==> config.mk <==
export PLATFORM = asap7
export DESIGN_NAME = deserializer_flat
export DESIGN_NICKNAME = d
export VERILOG_FILES = /design/src/rtl/deserializer_if.sv /design/src/rtl/deserializer.sv /design/src/flat_wrapper.sv
export SDC_FILE = /design/constraint.sdc
export NUM_CORES = 1
export LEC_CHECK = 0
export ABC_AREA = 1
export BUFFER_PORTS_ARGS = -buffer_cell BUFx4_ASAP7_75t_R
export CORE_MARGIN = 1
export CORE_UTILIZATION = 55
export CORNER = TC
export DETAILED_ROUTE_END_ITERATION = 7
export PLACE_DENSITY = 0.75
export SETUP_SLACK_MARGIN = 50.0
export SLEW_MARGIN = 15
export SYNTH_ARGS = -nofsm -noshare
export SYNTH_HDL_FRONTEND = slang
export SYNTH_SLANG_ARGS = --single-unit
==> constraint.sdc <==
# times in ps, capacitances in fF
create_clock -name clk_i -period 520 [get_ports clk_i]
set_input_delay 52 -clock clk_i [delete_from_list [all_inputs] [get_ports clk_i]]
set_output_delay 52 -clock clk_i [all_outputs]
set_load 1 [all_outputs]
==> src/rtl/deserializer_if.sv <==
// Handshake bundle for the deserializer: serial input side and FIFO output side.
// Signal names keep their _i/_o suffixes from the deserializer's point of view.
interface deserializer_if #(
    parameter int DATA_W = 6,
    parameter int DEPTH  = 4
);
    logic                     ser_data_i;
    logic                     ser_val_i;
    logic [DATA_W-1:0]        data_o;
    logic                     data_val_o;
    logic                     data_rdy_i;
    logic                     rx_busy_o;
    logic [$clog2(DEPTH):0]   level_o;
    logic                     frame_err_o;
    logic                     ovf_o;

    modport master (
        output ser_data_i, ser_val_i, data_rdy_i,
        input  data_o, data_val_o, rx_busy_o, level_o, frame_err_o, ovf_o
    );

    modport slave (
        input  ser_data_i, ser_val_i, data_rdy_i,
        output data_o, data_val_o, rx_busy_o, level_o, frame_err_o, ovf_o
    );
endinterface

==> src/rtl/deserializer.sv <==
// MSB-first serial-to-parallel receiver feeding a small FIFO with a registered head.
// Truncated frames raise frame_err_o; words arriving on a full FIFO raise ovf_o.
module deserializer #(
    parameter int DATA_W = 6,
    parameter int DEPTH  = 4
) (
    input  logic          clk_i,
    input  logic          rst_n_i,
    deserializer_if.slave bus
);
    localparam int CNT_W = $clog2(DATA_W);
    localparam int PTR_W = $clog2(DEPTH);
    localparam int LVL_W = PTR_W + 1;
    localparam logic [CNT_W-1:0] LAST_BIT = CNT_W'(DATA_W - 1);
    localparam logic [LVL_W-1:0] FULL_LVL = LVL_W'(DEPTH);
    localparam logic [LVL_W-1:0] ONE_LVL  = LVL_W'(1);

    logic [DATA_W-2:0] shreg;
    logic [CNT_W-1:0]  cnt;
    logic              frame_err;
    logic [DATA_W-1:0] word;
    logic              push;

    logic [DATA_W-1:0] mem [DEPTH];
    logic [PTR_W-1:0]  wr_ptr;
    logic [PTR_W-1:0]  rd_ptr;
    logic [PTR_W-1:0]  rd_ptr_inc;
    logic [LVL_W-1:0]  level;
    logic [DATA_W-1:0] data_q;
    logic [DATA_W-1:0] head_next;
    logic              ovf;
    logic              pop;
    logic              full;
    logic              wr_en;

    // The incoming bit completes the word on the same edge it is sampled.
    assign word = {shreg, bus.ser_data_i};
    assign push = bus.ser_val_i && (cnt == LAST_BIT);

    // NOTE: sequential state uses non-blocking (<=) so every flop samples pre-edge values.
    always_ff @(posedge clk_i or negedge rst_n_i) begin
        if (!rst_n_i) begin
            shreg     <= '0;
            cnt       <= '0;
            frame_err <= 1'b0;
        end else begin
            frame_err <= 1'b0;
            if (bus.ser_val_i) begin
                shreg <= word[DATA_W-2:0];
                cnt   <= (cnt == LAST_BIT) ? '0 : cnt + CNT_W'(1);
            end else if (cnt != '0) begin
                shreg     <= '0;
                cnt       <= '0;
                frame_err <= 1'b1;
            end
        end
    end

    assign pop        = (level != '0) && bus.data_rdy_i;
    assign full       = (level == FULL_LVL);
    assign wr_en      = push && (!full || pop);
    assign rd_ptr_inc = rd_ptr + PTR_W'(1);

    // NOTE: storage has no reset; validity is tracked by level, and data_q masks stale entries.
    always_ff @(posedge clk_i) begin
        if (wr_en) mem[wr_ptr] <= word;
    end

    // Next head: the following stored entry on a pop, or the arriving word when it
    // lands in an empty (or emptying) FIFO. Keeps data_o registered with 1-cycle push latency.
    // NOTE: head_next gets a default first so no path leaves it unassigned (no latch).
    always_comb begin
        head_next = data_q;
        if (pop) begin
            if (level == ONE_LVL) begin
                if (wr_en) head_next = word;
            end else begin
                head_next = mem[rd_ptr_inc];
            end
        end else if ((level == '0) && wr_en) begin
            head_next = word;
        end
    end

    always_ff @(posedge clk_i or negedge rst_n_i) begin
        if (!rst_n_i) begin
            wr_ptr <= '0;
            rd_ptr <= '0;
            level  <= '0;
            data_q <= '0;
            ovf    <= 1'b0;
        end else begin
            data_q <= head_next;
            ovf    <= push && full && !pop;
            if (wr_en) wr_ptr <= wr_ptr + PTR_W'(1);
            if (pop)   rd_ptr <= rd_ptr_inc;
            level <= level + LVL_W'(wr_en) - LVL_W'(pop);
        end
    end

    assign bus.data_o      = data_q;
    assign bus.data_val_o  = (level != '0);
    assign bus.rx_busy_o   = (cnt != '0);
    assign bus.level_o     = level;
    assign bus.frame_err_o = frame_err;
    assign bus.ovf_o       = ovf;
endmodule

==> src/flat_wrapper.sv <==
// flat-port wrapper written by rule: the top's interface ports become plain ports
module deserializer_flat 
#(
    parameter int DATA_W = 6,
    parameter int DEPTH  = 4
)
  (clk_i, rst_n_i, bus_ser_data_i, bus_ser_val_i, bus_data_rdy_i, bus_data_o, bus_data_val_o, bus_rx_busy_o, bus_level_o, bus_frame_err_o, bus_ovf_o);
  deserializer_if #(.DATA_W(DATA_W), .DEPTH(DEPTH)) bus_i ();
  input  logic clk_i;
  input  logic rst_n_i;
  input wire logic [$bits(bus_i.ser_data_i)-1:0] bus_ser_data_i;
  input wire logic [$bits(bus_i.ser_val_i)-1:0] bus_ser_val_i;
  input wire logic [$bits(bus_i.data_rdy_i)-1:0] bus_data_rdy_i;
  output wire logic [$bits(bus_i.data_o)-1:0] bus_data_o;
  output wire logic [$bits(bus_i.data_val_o)-1:0] bus_data_val_o;
  output wire logic [$bits(bus_i.rx_busy_o)-1:0] bus_rx_busy_o;
  output wire logic [$bits(bus_i.level_o)-1:0] bus_level_o;
  output wire logic [$bits(bus_i.frame_err_o)-1:0] bus_frame_err_o;
  output wire logic [$bits(bus_i.ovf_o)-1:0] bus_ovf_o;
  assign bus_i.ser_data_i = bus_ser_data_i;
  assign bus_i.ser_val_i = bus_ser_val_i;
  assign bus_i.data_rdy_i = bus_data_rdy_i;
  assign bus_data_o = bus_i.data_o;
  assign bus_data_val_o = bus_i.data_val_o;
  assign bus_rx_busy_o = bus_i.rx_busy_o;
  assign bus_level_o = bus_i.level_o;
  assign bus_frame_err_o = bus_i.frame_err_o;
  assign bus_ovf_o = bus_i.ovf_o;
  deserializer #(.DATA_W(DATA_W), .DEPTH(DEPTH)) u_core (.clk_i(clk_i), .rst_n_i(rst_n_i), .bus(bus_i));
endmodule
==> results of run 1 <==
## placed cells by master (no fill, tap or decap)
cell type and n:
XOR2x2 6, OA211x2 1, NAND2x2 3, NAND2x1 23, AO22x1 5, AOI21x1 23
DFFASRHQNx1 23, OR3x1 1, BUFx2 7, AND2x2 6, OA21x2 8, AND2x4 1
TIEHIx1 23, INVx1 42, AND3x1 3, INVx3 3, INVx2 2, NOR3x1 1
NOR2x1 26, OR5x1 1, OAI21x1 31, AOI22x1 5, AO21x1 11, BUFx4f 1
NAND3x1 2, NOR2x2 1, DFFHQNx1 24, AOI211x1 1, INVx4 1, BUFx4 17
## registers in the layout, summed over array words and instances (netlist names)
register                count
u_core.bus.data_o           6
u_core.bus.level_o          3
u_core.mem                 24
u_core.rd_ptr               2
u_core.wr_ptr               2
u_core.shreg                5
u_core.bus.ovf_o            1
u_core.cnt                  3
u_core.bus.frame_err_o      1
## through the flow
step / utilization (%) / area [um^2] / cells / setup slack, ps
global placement: 62.76 / 39.54 / 351 / 188.0
floorplan: - / 37.12 / 285 / 255.5
finish: 63.87 / 40.24 / 360 / 191.6
global route: 63.87 / 40.24 / 360 / 181.5
detailed placement: 62.76 / 39.54 / 351 / 181.8
CTS: 63.87 / 40.24 / 360 / 193.4
## synthesized netlist by cell type, drive strengths merged
| master | count |
|---|---|
| INV | 47 |
| OAI21 | 31 |
| NOR2 | 27 |
| NAND2 | 26 |
| DFFHQN | 24 |
| AOI21 | 23 |
| DFFASRHQN | 23 |
| AO21 | 11 |
| BUF | 9 |
| OA21 | 8 |
| AND2 | 7 |
| XOR2 | 6 |
| AO22 | 5 |
| AOI22 | 5 |
| AND3 | 3 |
| NAND3 | 2 |
| AOI211 | 1 |
| NOR3 | 1 |
| OA211 | 1 |
| OR3 | 1 |
| OR5 | 1 |
| TIEHI | 1 |
## repair_timing
action,in CTS,in global routing
gates resized for setup,0,0
hold buffers,1,0
setup buffers,0,0
endpoints found under the hold margin,23,0
## area by class of cell
class | count | area [um^2]
multi-input combinational | 159 | 17.20
fill | 356 | 22.76
tap | 58 | 1.691
tie | 23 | 1.006
inverter | 47 | 2.187
clock buffer | 7 | 0.5540
sequential | 47 | 15.72
clock inverter | 1 | 0.07290
timing repair buffer | 18 | 1.808
## power groups by stage
stage	clock, mW	sequential, mW	combinational [mW]
detailed placement	0	0.142	0.101
floorplan	0	0.129	0.0967
global placement	0	0.142	0.100
CTS	0.0504	0.137	0.101
global route	0.0530	0.139	0.106
finish	0.0498	0.138	0.101
## how the worst min path moves through the flow
stage	slack, ps	end	cells past startpoint
3_3_place_gp	60	u_core.mem[1][0]	3
2_1_floorplan	31	u_core.bus.data_o[0]	0
5_1_grt	10	u_core.bus.data_o[0]	2
4_1_cts	12	u_core.bus.data_o[2]	2
6_report	9	u_core.bus.data_o[0]	2
3_5_place_dp	61	u_core.mem[1][0]	3
## cell families (layout without fill, tap and decap cells)
| family | count (synthesis) | count (layout) |
|---|---|---|
| buf+inv | 56 | 73 |
| other cells | 1 | 23 |
| flops | 47 | 47 |
| compound gates | 85 | 85 |
| xor+xnor | 6 | 6 |
| simple gates | 68 | 68 |
## metal layers
layer | vias up | track usage [%] | share of wire [%]
M3 | 69 | 14.22 | 49
M2 | 1274 | 17.31 | 42
M7 | - | 0 | 0
M1 | 891 | - | -
M6 | 0 | 0 | 0
M4 | 16 | 2.311 | 5.6
M5 | 0 | 2.071 | 2.6
## worst max-delay path: cells and delay by family (launching register included)
kind / cells / cell delay [ps]
DFF: 1 / 89
and+or+nand+nor: 1 / 57
AOI/OAI and AO/OA: 3 / 106
buffers and inverters: 1 / 54
==> flow_metrics.tcl, run 1 <==
set metrics [dict create \
    grt_pass1_wl_um 935 \
    routed-wl-m4_um 32 \
    final_max_slew_viol_count 0 \
    clock_sinks 47 \
    ys_seq_area_share_pct 43.47 \
    finClkSkew_ps 5.710 \
    start_util_pct 57.39 \
    dieWidth_um 10.11 \
    fin_setup_tns_ps 0 \
    postRouteAntennaNets 0 \
    grt_max_degree 24 \
    synth_top_area_cell "DFFASRHQNx1" \
    synth-seq-cells 47 \
    dieArea_um2 102.2 \
    seqPwrFrac_pct 47.8 \
    tightest_slew_ps 155.9 \
    crit_start "u_core.bus.level_o[2]" \
    diodes 0 \
    grt_pass1_vias 1992 \
    critPathRequiredTime_ps 558 \
    clk_latency_ps 56 \
    wl_m2_um 244 \
    clock_path_buffers 2 \
    synth_area_leaders "DFFASRHQNx1 24%, DFFHQNx1 19%, OAI21x1 10%, AOI21x1 7.4%, NOR2x1 6.3%" \
    hold_viol_final 0 \
    pwr-share-comb_pct 34.9 \
    rrSetupSlack_ps 192 \
    io_buffers 17 \
    dp_hpwl_um 427.6 \
    drc 0 \
    ys_types 31 \
    core_um2 63.00 \
    cts.clk_slew.worst_paths_ps 42 \
    drt_wl_total_um 576 \
    drive_gt1_share_pct 18.87 \
    power.density_nw_per_um2 7156 \
    crit_chain "AOI21x1, INVx1, NAND2x1, AOI21x1, AOI21x1" \
    grt-ovfl-total 0 \
    vias 2250 \
    critPathCaptureType "flop" \
    finalNetCount 306 \
    cp.arrival_ps 366 \
    cts_buffers 5 \
    drt_iter0_drc 44 \
    switching_share_pct 39.41 \
    wl_m3_um 284 \
    track_usage_pct 7.349 \
    min_period_over_period_pct 63.15 \
    via_per_inst 6.250 \
    first_pass_iters 2 \
    hold_path_class "in2async" \
    hold_ws_ps 9.444 \
    h-tree-depth 2 \
    cp_slowest_cell "DFFASRHQNx1" \
    ir_drop_mv 1.997 \
    worstRegToRegCells 5 \
    yosys.area.top_type_share_pct 24.11 \
    intPower_uw 174.5 \
    synth_warnings 1 \
    synth_fa_ha_area_share_pct 0 \
    endpoint "u_core.bus.data_o[2]" \
    synth_compound_area_share_pct 26.98 \
    reg2reg_to "u_core.bus.data_o[2]" \
    slew_headroom_pct 51.27 \
    synthSimpleGateAreaFrac_pct 17.94 \
    syn-instance-count 263 \
    critPathMaxStageDelay_ps 89 \
    period_needed_ps 328.4 \
    gp_congestion 0.5550 \
    synth_area_per_cell_um2 0.1375 \
    clock.fmax_mhz 3045 \
    crit_fanout 12 \
    crit_path_frequent_cell "AOI21x1" \
    routedWlPerCell_um 1.600 \
    switchingPower_uw 113.5 \
    setup_viol 0 \
    rsz0062_at_grt "no" \
    yosys.area_share.xor_xnor_pct 2.661 \
    io_pins 18 \
    critPathKind "reg2reg" \
    p_leak_nw 30.57 \
    syn2layout_area_growth_pct 11.29 \
    row_count 29 \
    cts_tree "done" \
    reg2reg_from "u_core.bus.level_o[2]" \
    totalPowerFinal_uw 288.0 \
    cts-root-buf "BUFx2" \
    synth_comb_area_leader "compound AO/OA/AOI/OAI gates" \
    status "finished, final reports clean" \
    clkPwrFrac_pct 17.3 \
    max-cap-violations 0 \
    start_kind "flop" \
    netlist_area_um2 36.16 \
    die_y_um 10.11 \
]
No activity file was read; power rests on OpenSTA's default activity.
==> run 2: changes to the inputs <==
Settings changed: CORE_UTILIZATION 55 to 54, PLACE_DENSITY 0.75 to 0.77.
Clock period 520 ps to 285 ps, I/O delays scaled along.
==> run 2 against run 1 <==
  * Clock skew up 1.0 ps
  * First-iteration DRC count down 11%
  * Sequential cell count unchanged
  * Fmax up 30%
  * Combinational power up 110%
  * Worst hold slack worse by 5.4 ps
  * Count of clock-buffer cells in the layout down 2
  * Clock power up 78%
  * Final cell count up 8.3%
  * Largest cell class unchanged
  * Critical path type unchanged
  * Setup slack worse by 160 ps
  * Final area up 9.9%
  * Critical path depth up 2
==> flow_metrics.tcl, run 2 (same netlist as run 1, synthesis figures left out) <==
set metrics [dict create \
    hold_viol_final 0 \
    row_count 30 \
    min_period_over_period_pct 88.38 \
    dpl_cell_area_um2 40.27 \
    dieArea_um2 103.7 \
    core_um2 66.05 \
    final_max_slew_viol_count 0 \
    dp_hpwl_um 443.4 \
    period_needed_ps 251.9 \
    crit_fanout 6 \
    gp_congestion 0.5671 \
    routedWlPerCell_um 1.533 \
    cts_buffers 5 \
    setup_viol 0 \
    vias 2329 \
    post-route-util_pct 66.95 \
    cts_tree "done" \
    critPathRequiredTime_ps 326 \
    io_buffers 17 \
    io_pins 18 \
    ir_drop_mv 3.488 \
    max-cap-violations 0 \
    grt-ovfl-total 0 \
    tightest_slew_ps 106.8 \
    largest_register "u_core.mem" \
    final_cells 390 \
    seqPwrFrac_pct 44.1 \
    rsz0062_at_grt "yes" \
    final_cell_mix "40 x INVx1, 31 x OAI21x1, 25 x NOR2x1" \
    grt_pass1_vias 2072 \
    pwr-share-comb_pct 39.4 \
    die_y_um 10.18 \
    clk_latency_ps 58 \
    p_leak_nw 38.39 \
    final_common_cell "INVx1" \
    dp_cells 360 \
    clock_sinks 47 \
    drc 0 \
    cts-root-buf "BUFx2" \
    finalNetCount 334 \
    switchingPower_uw 215.6 \
    finClkSkew_ps 6.743 \
    totalPowerFinal_uw 535.8 \
    syn2layout_area_growth_pct 22.30 \
    slew_headroom_pct 66.62 \
    clkPwrFrac_pct 16.5 \
    clock.fmax_mhz 3970 \
    clock_path_buffers 2 \
    first_pass_iters 4 \
    h-tree-depth 2 \
    switching_share_pct 40.24 \
    dieWidth_um 10.18 \
    status "finished, final reports clean" \
    grt_max_degree 24 \
    final_area_um2 44.22 \
    postRouteAntennaNets 0 \
    start_util_pct 54.75 \
    drive_gt1_share_pct 30.61 \
    via_per_inst 5.972 \
    critPathKind "reg2reg" \
    cts.clk_slew.worst_paths_ps 42 \
    drt_iter0_drc 39 \
    track_usage_pct 7.392 \
    critPathCaptureType "flop" \
    power.density_nw_per_um2 12120 \
    grt_pass1_wl_um 955 \
    cp.arrival_ps 293 \
    fin_setup_tns_ps 0 \
    start_kind "flop" \
    intPower_uw 320.1 \
    largest_register_ffs 24 \
    hold_path_class "in2reg" \
    diodes 0 \
    drt_wl_total_um 598 \
]
run 2: changes by cell type in the layout (fill, tap and decap cells not counted), moves of 2 or more:
| cell | change |
|---|---|
| BUFx2 | +2 |
| BUFx3 | +18 |
| BUFx4 | -3 |
| INVx2 | +2 |
| NAND2x1 | -11 |
| BUFx6f | +5 |
| NAND2x2 | +12 |
| INVx1 | -2 |
run 2: final cells by class:
type / count / area, um^2
Clock buffer: 5 / 0.3645
Inverter: 47 / 2.260
Tap cell: 60 / 1.750
Fill cell: 349 / 21.83
Timing Repair inverter: 1 / 0.07290
Timing Repair Buffer: 44 / 4.520
Clock inverter: 3 / 0.2333
Multi-Input combinational cell: 160 / 18.30
Tie cell: 23 / 1.006
Sequential cell: 47 / 15.72
run 2: timing repair:
item,4_1_cts,5_1_grt
hold buffers,4,0
setup endpoints to repair,36,38
gates resized for setup,20,11
setup buffers,8,7
cloned,2,1
pin swaps,17,12
endpoints found under the hold margin,28,0
run 2: path summary, 6_finish.rpt:
| kind | startpoint | to | slack, ps | cells after the start |
|---|---|---|---|---|
| worst max-delay path | u_core.cnt[0] | u_core.mem[3][5] | 33 | 7 |
| worst min-delay path | bus_data_rdy_i | u_core.bus.level_o[2] | 4 | 3 |
| worst max register to register | u_core.cnt[0] | u_core.mem[3][5] | 33 | 7 |
| worst min register to register | u_core.mem[1][0] | u_core.mem[1][0] | 59 | 3 |
| max in group asynchronous | rst_n_i | u_core.cnt[2] | 239 | 3 |
| min in group asynchronous | rst_n_i | u_core.bus.data_o[0] | 12 | 3 |
run 2: metal layers:
metal  global-route usage [%]  part of all wire, %  up-vias  wire, um
M1                          -                    -      947         -
M2                      16.68                   39     1275       234
M3                      15.08                   51       90       306
M4                      2.419                  6.9       17        41
M5                      1.889                  2.5        0        15
M6                          0                    0        0         0
M7                          0                    0        -         0
run 2: critical path, stage by stage, from the launching register on:
cell	delay [ps]
DFFASRHQNx1	83
INVx3	20
NAND2x2	12
NOR2x1	17
OAI21x1	22
NOR2x2	27
NAND2x1	35
OAI21x1	18
run 2: metrics by stage:
stage / hold WS (ps) / worst slack, ps
4_1_cts: 3.165 / 30.00
5_1_grt: 1.363 / 20.99
6_report: 4.089 / 33.13
2_1_floorplan: 7.337 / 22.54
3_3_place_gp: 40.09 / 30.95
3_5_place_dp: 40.63 / 27.21
run 2: power groups by stage:
stage	logic, mW	registers, mW	clock network [mW]
floorplan	0.176	0.236	0
CTS	0.210	0.236	0.0899
detailed placement	0.205	0.243	0
global placement	0.203	0.242	0
global route	0.223	0.238	0.0948
finish	0.211	0.236	0.0887
